`src/rtl/fix_field_sequencer.sv`:
```
// fix_field_sequencer: queues FIX tag/value fields and drives the byte
// serializer one field at a time, closing each message with the "10=" trailer.
module fix_field_sequencer #(
    parameter int unsigned VALUE_WIDTH = 64,
    parameter int unsigned T_SIZE      = 5,
    parameter int unsigned SIZE        = 64,
    parameter int unsigned DEPTH       = 8,
    parameter int unsigned TIMEOUT     = 255
) (
    input  logic                   clk,
    input  logic                   rst,
    input  logic                   wr_en_i,
    input  logic [31:0]            wr_tag_i,
    input  logic [VALUE_WIDTH-1:0] wr_val_i,
    input  logic [T_SIZE-1:0]      wr_tsize_i,
    input  logic [SIZE-1:0]        wr_vsize_i,
    input  logic                   wr_last_i,
    output logic                   full_o,
    output logic                   tag_valid_o,
    output logic                   val_valid_o,
    output logic [31:0]            tag_o,
    output logic [VALUE_WIDTH-1:0] val_o,
    output logic [T_SIZE-1:0]      t_size_o,
    output logic [SIZE-1:0]        v_size_o,
    output logic                   checksum_o,
    input  logic                   done_i,
    input  logic                   end_i,
    output logic                   busy_o,
    output logic                   msg_done_o,
    output logic [7:0]             field_cnt_o,
    output logic [15:0]            msg_cnt_o,
    output logic                   ovf_o,
    output logic                   timeout_o
);

    localparam int unsigned AW = (DEPTH > 1) ? $clog2(DEPTH) : 1;
    localparam int unsigned CW = AW + 1;
    localparam int unsigned TW = $clog2(TIMEOUT + 1);

    typedef enum logic [2:0] {
        ST_IDLE, ST_LOAD, ST_TAG_ISS, ST_TAG_WAIT,
        ST_VAL_ISS, ST_VAL_WAIT, ST_TRL_ISS, ST_TRL_WAIT
    } state_t;

    // Field queue storage
    logic [31:0]            r_mem_tag   [DEPTH];
    logic [VALUE_WIDTH-1:0] r_mem_val   [DEPTH];
    logic [T_SIZE-1:0]      r_mem_tsize [DEPTH];
    logic [SIZE-1:0]        r_mem_vsize [DEPTH];
    logic                   r_mem_last  [DEPTH];

    logic [AW-1:0] r_wptr;
    logic [AW-1:0] r_rptr;
    logic [CW-1:0] r_count;
    logic          r_ovf;

    state_t                 r_state;
    logic [TW-1:0]          r_wait_cnt;
    logic                   r_tag_valid;
    logic                   r_val_valid;
    logic                   r_msg_done;
    logic [31:0]            r_tag;
    logic [VALUE_WIDTH-1:0] r_val;
    logic [T_SIZE-1:0]      r_tsize;
    logic [SIZE-1:0]        r_vsize;
    logic                   r_checksum;
    logic [7:0]             r_field_cnt;
    logic [15:0]            r_msg_cnt;
    logic                   r_timeout;

    logic          w_full;
    logic          w_empty;
    logic          w_push;
    logic          w_pop;
    logic          w_expire;
    logic          w_wait_max;
    logic [CW-1:0] w_count_nxt;

    assign w_full     = (r_count == CW'(DEPTH));
    assign w_empty    = (r_count == '0);
    assign w_push     = wr_en_i && (!w_full || w_pop);
    assign w_wait_max = (r_wait_cnt == TW'(TIMEOUT - 1));

    // Response timeout detection and queue pop (normal completion or dropped head)
    always_comb begin
        w_expire = 1'b0;
        w_pop    = 1'b0;
        case (r_state)
            ST_TAG_WAIT: begin
                w_expire = !done_i && w_wait_max;
                w_pop    = w_expire;
            end
            ST_VAL_WAIT: begin
                w_expire = !done_i && w_wait_max;
                w_pop    = done_i || w_expire;
            end
            ST_TRL_WAIT: begin
                w_expire = !end_i && w_wait_max;
            end
            default: ;
        endcase
    end

    // Queue occupancy after this cycle's push/pop
    always_comb begin
        w_count_nxt = r_count;
        if (w_push && !w_pop) begin
            w_count_nxt = r_count + CW'(1);
        end else if (!w_push && w_pop) begin
            w_count_nxt = r_count - CW'(1);
        end
    end

    // Queue payload write (data only, no reset needed)
    always_ff @(posedge clk) begin
        if (w_push) begin
            r_mem_tag[r_wptr]   <= wr_tag_i;
            r_mem_val[r_wptr]   <= wr_val_i;
            r_mem_tsize[r_wptr] <= wr_tsize_i;
            r_mem_vsize[r_wptr] <= wr_vsize_i;
            r_mem_last[r_wptr]  <= wr_last_i;
        end
    end

    // Queue pointers, occupancy and sticky overflow
    always_ff @(posedge clk) begin
        if (rst) begin
            r_wptr  <= '0;
            r_rptr  <= '0;
            r_count <= '0;
            r_ovf   <= 1'b0;
        end else begin
            if (w_push) r_wptr <= r_wptr + AW'(1);
            if (w_pop)  r_rptr <= r_rptr + AW'(1);
            r_count <= w_count_nxt;
            if (wr_en_i && w_full && !w_pop) r_ovf <= 1'b1;
        end
    end

    // Sequencing FSM with registered handshake pulses, operands and counters
    always_ff @(posedge clk) begin
        if (rst) begin
            r_state     <= ST_IDLE;
            r_wait_cnt  <= '0;
            r_tag_valid <= 1'b0;
            r_val_valid <= 1'b0;
            r_msg_done  <= 1'b0;
            r_tag       <= '0;
            r_val       <= '0;
            r_tsize     <= '0;
            r_vsize     <= '0;
            r_checksum  <= 1'b0;
            r_field_cnt <= '0;
            r_msg_cnt   <= '0;
            r_timeout   <= 1'b0;
        end else begin
            r_tag_valid <= 1'b0;
            r_val_valid <= 1'b0;
            r_msg_done  <= 1'b0;
            r_wait_cnt  <= '0;
            case (r_state)
                ST_IDLE: begin
                    if (!w_empty) r_state <= ST_LOAD;
                end
                ST_LOAD: begin
                    r_tag      <= r_mem_tag[r_rptr];
                    r_val      <= r_mem_val[r_rptr];
                    r_tsize    <= r_mem_tsize[r_rptr];
                    r_vsize    <= r_mem_vsize[r_rptr];
                    r_checksum <= 1'b0;
                    r_state    <= ST_TAG_ISS;
                end
                ST_TAG_ISS: begin
                    r_tag_valid <= 1'b1;
                    r_state     <= ST_TAG_WAIT;
                end
                ST_TAG_WAIT: begin
                    if (done_i) begin
                        r_state <= ST_VAL_ISS;
                    end else if (w_expire) begin
                        r_timeout   <= 1'b1;
                        r_field_cnt <= '0;
                        r_state     <= ST_IDLE;
                    end else begin
                        r_wait_cnt <= r_wait_cnt + TW'(1);
                    end
                end
                ST_VAL_ISS: begin
                    r_val_valid <= 1'b1;
                    r_state     <= ST_VAL_WAIT;
                end
                ST_VAL_WAIT: begin
                    if (done_i) begin
                        if (r_field_cnt != 8'hFF) r_field_cnt <= r_field_cnt + 8'd1;
                        if (r_mem_last[r_rptr])    r_state <= ST_TRL_ISS;
                        else if (w_count_nxt != '0) r_state <= ST_LOAD;
                        else                        r_state <= ST_IDLE;
                    end else if (w_expire) begin
                        r_timeout   <= 1'b1;
                        r_field_cnt <= '0;
                        r_state     <= ST_IDLE;
                    end else begin
                        r_wait_cnt <= r_wait_cnt + TW'(1);
                    end
                end
                ST_TRL_ISS: begin
                    r_tag       <= 32'h0000_3031;
                    r_tsize     <= T_SIZE'(2'b11);
                    r_checksum  <= 1'b1;
                    r_tag_valid <= 1'b1;
                    r_state     <= ST_TRL_WAIT;
                end
                ST_TRL_WAIT: begin
                    if (end_i) begin
                        r_msg_done  <= 1'b1;
                        r_msg_cnt   <= r_msg_cnt + 16'd1;
                        r_field_cnt <= '0;
                        r_checksum  <= 1'b0;
                        r_state     <= (w_count_nxt != '0) ? ST_LOAD : ST_IDLE;
                    end else if (w_expire) begin
                        r_timeout   <= 1'b1;
                        r_field_cnt <= '0;
                        r_checksum  <= 1'b0;
                        r_state     <= ST_IDLE;
                    end else begin
                        r_wait_cnt <= r_wait_cnt + TW'(1);
                    end
                end
                default: r_state <= ST_IDLE;
            endcase
        end
    end

    assign full_o      = w_full;
    assign busy_o      = (r_state != ST_IDLE);
    assign tag_valid_o = r_tag_valid;
    assign val_valid_o = r_val_valid;
    assign msg_done_o  = r_msg_done;
    assign tag_o       = r_tag;
    assign val_o       = r_val;
    assign t_size_o    = r_tsize;
    assign v_size_o    = r_vsize;
    assign checksum_o  = r_checksum;
    assign field_cnt_o = r_field_cnt;
    assign msg_cnt_o   = r_msg_cnt;
    assign ovf_o       = r_ovf;
    assign timeout_o   = r_timeout;

endmodule

```
`config.mk`:
```
export PLATFORM = ihp-sg13g2
export DESIGN_NAME = fix_field_sequencer
export DESIGN_NICKNAME = d
export VERILOG_FILES = /design/src/rtl/fix_field_sequencer.sv
export SDC_FILE = /design/constraint.sdc
export NUM_CORES = 2
export LEC_CHECK = 0
export BUFFER_PORTS_ARGS = -buffer_cell sg13g2_buf_1
export CAP_MARGIN = 40
export CORE_ASPECT_RATIO = 1.2
export CORE_MARGIN = 25
export CORE_UTILIZATION = 55
export CTS_CLUSTER_DIAMETER = 40
export DETAILED_ROUTE_END_ITERATION = 6
export PLACE_DENSITY = 0.82
export SETUP_SLACK_MARGIN = 0.02
export SYNTH_ARGS = -nofsm -noshare
export SYNTH_HDL_FRONTEND = slang
export SYNTH_SLANG_ARGS = --single-unit
```
`constraint.sdc`:
```
create_clock -name clk -period 2.4 [get_ports clk]
set_clock_uncertainty 0.15 [all_clocks]
set_input_delay 0.36 -clock clk [delete_from_list [all_inputs] [get_ports clk]]
set_output_delay 0.36 -clock clk [all_outputs]
set_load 0.02 [all_outputs]
```
==> results.md <==
- Max-fanout violation count: 1
- Status: complete, but fails checks
- Simple-gate share of the synthesized area: 3.647%
- Critical path arrival: 2380 ps
- Fin crit share: 92.46%
- Wire per inst: 33.91 um
- Slew @ Worst Pin: 651.5 ps
- Largest net degree at the start of global routing: 17
- Routed Antenna Nets: 0
- Maximum VDD drop: 19,580 uV
- Crit Path Category: register to register
- Period minus WS final: 2219 ps
- YS warnings: 1
- Top-area cell type share of the netlist area: 59.39%
- # IOs: 368
- GRT Resource Usage Total: 11.12%
- H-tree Lvls: 6
- Clock buffer count from CTS: 331
- Slew Limit Fails: 0
- Crit. End Element: register
- Clk sinks: 1,547
- Die footprint: 0.2829 sq mm
- Post-synthesis sequential area ratio: 59.39%
- Fin Setup TNS: 0 ps
- Mux cell area share after synthesis: 29.32%
- Vias in the first global route: 47,000
- Tap Cells: 0
- Initial Util: 55.30%
- Worst stage delay on the critical path: 230 ps
- Number of diodes: 0
- P&R area growth vs syn: 27.03%
- Most frequent cell after synthesis: dfrbpq_1
- Max Cap Viol: 0
- RSZ-0062 raised after global routing: true
- CTS max path bufs: 4
- Top post-synthesis cells by count: 1,547 x dfrbpq_1, 1,367 x mux2_1, 375 x buf_1
- Critical Path Source Type: register
- Core Area: 0.2308 sq mm
- DR iter-0 viols: 2,201
- Final WL: 249,500 um
- Latest clock arrival within the worst-skew pair: 430 ps
- Worst hold slack: 117.2 ps
- Die width: 489.7 um
- Layout cell share with drive strength beyond 1: 10.00%
- Post-DP HPWL: 174,500 um
- Worst-path cell chain: nand4_1 > or4_1 > a221oi_1 > o21ai_1 > buf_4 > buf_2 > or4_1 > buf_4 > buf_16 > buf_1 > mux2_1
- Initial antenna violation count: 1
- Mapped Area: 0.1276 sq mm
- Port Buffers: 367
- FF+latch count, synth: 1,547
- CP max-delay cell: or4_1
- Grt total ovfl: 0
- First-pass GRT wire length: 373,400 um
- Library cells used by synthesis: 34
- Clock root buffer: buf_16
- NumNets Final: 7,382
- Failing checks: fanout limit
- Final Wtd Congestion: 0.5273
- Placement Rows: 139
- Cell family with most CP delay: buffers and inverters
- Data required time of the worst path: 2560 ps
- Pwr dens: 520.2 mW/mm^2
- CP Buf/Inv Count: 5
- F_max: 450.7 MHz
- Worst relative slew slack: 74.02%
- Xor-xnor portion of the synthesized cell area: 0.3299%
- Mean area per synthesized cell: 26.86 sq um
- Largest family of logic cells by synthesized area: multiplexers
- Synth Instances: 4,751
- Height of the die: 577.7 um
- Cell taking the most area after synthesis: dfrbpq_1
- Synth top area cells: dfrbpq_1 59%, mux2_1 19%, mux4_1 9.9%, buf_1 2.1%, buf_8 1.8%
- Primary FF master, synth: dfrbpq_1
- CTS tree: done
- Leak Pwr: 5852 nW
- First-pass DRT Iterations: 5
- Post-placement worst setup slack: -396.6 ps
- Setup violations, final: 0
- Worst hold path type: input port to register
- DRC viols: 0
- Count of final hold-check violations: 0
- Worst setup margin: 181.1 ps
- Vias: 43,410
- Clk slew on worst S/H paths: 20 ps
- Complex-gate fraction of the synthesized area: 2.536%
- Peak fanout along the critical path: 8
- Vias per cell: 5.899
## cell families after synthesis
| group | after synthesis |
|---|---|
| AND/OR/NAND/NOR | 572 |
| buffers and inverters | 561 |
| multiplexers | 1698 |
| flip-flops | 1547 |
| XOR/XNOR | 29 |
| other | 1 |
| AO/OA/AOI/OAI | 343 |
## power by group
group          internal, mW  total (mW)  switching (mW)
registers              42.0        44.1            2.08
clock network          22.6        32.1            9.43
logic                  4.65        8.15            3.49
total                  69.3        84.3            15.0
## metrics by stage
| stage | cell area [sq um] | utilization, % | cells | total power [mW] |
|---|---|---|---|---|
| final | 162100 | 70.25 | 7359 | 84.33 |
| after global placement | 141700 | 61.39 | 6705 | 51.46 |
| after CTS | 161900 | 70.14 | 7352 | 84.17 |
| after floorplan | 138800 | - | 6297 | 49.46 |
| after global routing | 162100 | 70.25 | 7359 | 86.47 |
| after detailed placement | 141700 | 61.39 | 6707 | 51.92 |
## sequential cells by signal (all words and copies together) (netlist names), 4 cells and up, named ones only
register     flops
r_mem_val      512
r_mem_vsize    512
r_mem_tag      256
v_size_o        64
val_o           64
r_mem_tsize     40
tag_o           32
msg_cnt_o       16
field_cnt_o      8
r_mem_last       8
r_wait_cnt       8
t_size_o         5
r_count          4
## worst register-to-register path: stages (launching register included)
cell      delay, ps
dfrbpq_2        200
nand4_1         140
or4_1           230
a221oi_1        230
o21ai_1         150
buf_4           130
buf_2            90
or4_1           200
buf_4           100
buf_16           90
buf_1           210
mux2_1          180
## metal layers
| metal | global-route usage [%] | vias to the layer above | routed length, um |
|---|---|---|---|
| Metal1 | - | 22240 | - |
| Metal2 | 28.21 | 20380 | 137900 |
| Metal3 | 17.13 | 782 | 105900 |
| Metal4 | 0.2106 | 2 | 5725 |
| Metal5 | 0 | - | 34 |
## layout make-up
class / count / area [sq um]
Multi-Input combinational cell: 2642 / 45730
Clock buffer: 388 / 16860
Inverter: 25 / 136.1
Sequential cell: 1547 / 75790
Tie cell: 1547 / 11230
Fill cell: 8576 / 68660
Clock inverter: 93 / 653.2
Timing Repair Buffer: 1117 / 11710
## what timing repair did
item	CTS	global route
pin swaps	4	6
setup buffers	5	7
endpoints found under the hold margin	1139	0
hold buffers	159	0
gates resized for setup	7	25
endpoints found under the setup margin	311	323
## placed cells by master (no fill, tap or decap), drive strengths merged, types with 3 or more instances in the layout
| cell type | synthesis | layout |
|---|---|---|
| inv | 25 | 118 |
| or3 | 4 | 4 |
| nor4 | 6 | 6 |
| nand2 | 153 | 153 |
| a22oi | 32 | 32 |
| o21ai | 154 | 154 |
| tiehi | 1 | 1547 |
| nor2b | 134 | 134 |
| nand2b | 13 | 13 |
| nor3 | 14 | 14 |
| or4 | 3 | 3 |
| buf | 536 | 1346 |
| dlygate4sd3 | 0 | 159 |
| xor2 | 18 | 18 |
| a21oi | 144 | 144 |
| xnor2 | 11 | 11 |
| a221oi | 11 | 11 |
| nand3 | 14 | 14 |
| and3 | 3 | 3 |
| dfrbpq | 1547 | 1547 |
| nand3b | 4 | 4 |
| nor2 | 211 | 211 |
| nand4 | 9 | 9 |
| mux2 | 1367 | 1367 |
| mux4 | 331 | 331 |
## worst paths after layout
check	start	endpoint	slack (ps)	cells after the start
setup reg to reg	r_wait_cnt[5]	r_mem_val[0][43]	180	11
hold / removal	wr_vsize_i[50]	r_mem_vsize[0][50]	120	2
hold reg to reg	tag_o[0]	tag_o[0]	150	2
setup / recovery	r_wait_cnt[5]	r_mem_val[0][43]	180	11
Note: power is estimated with default switching activity, not from simulation.
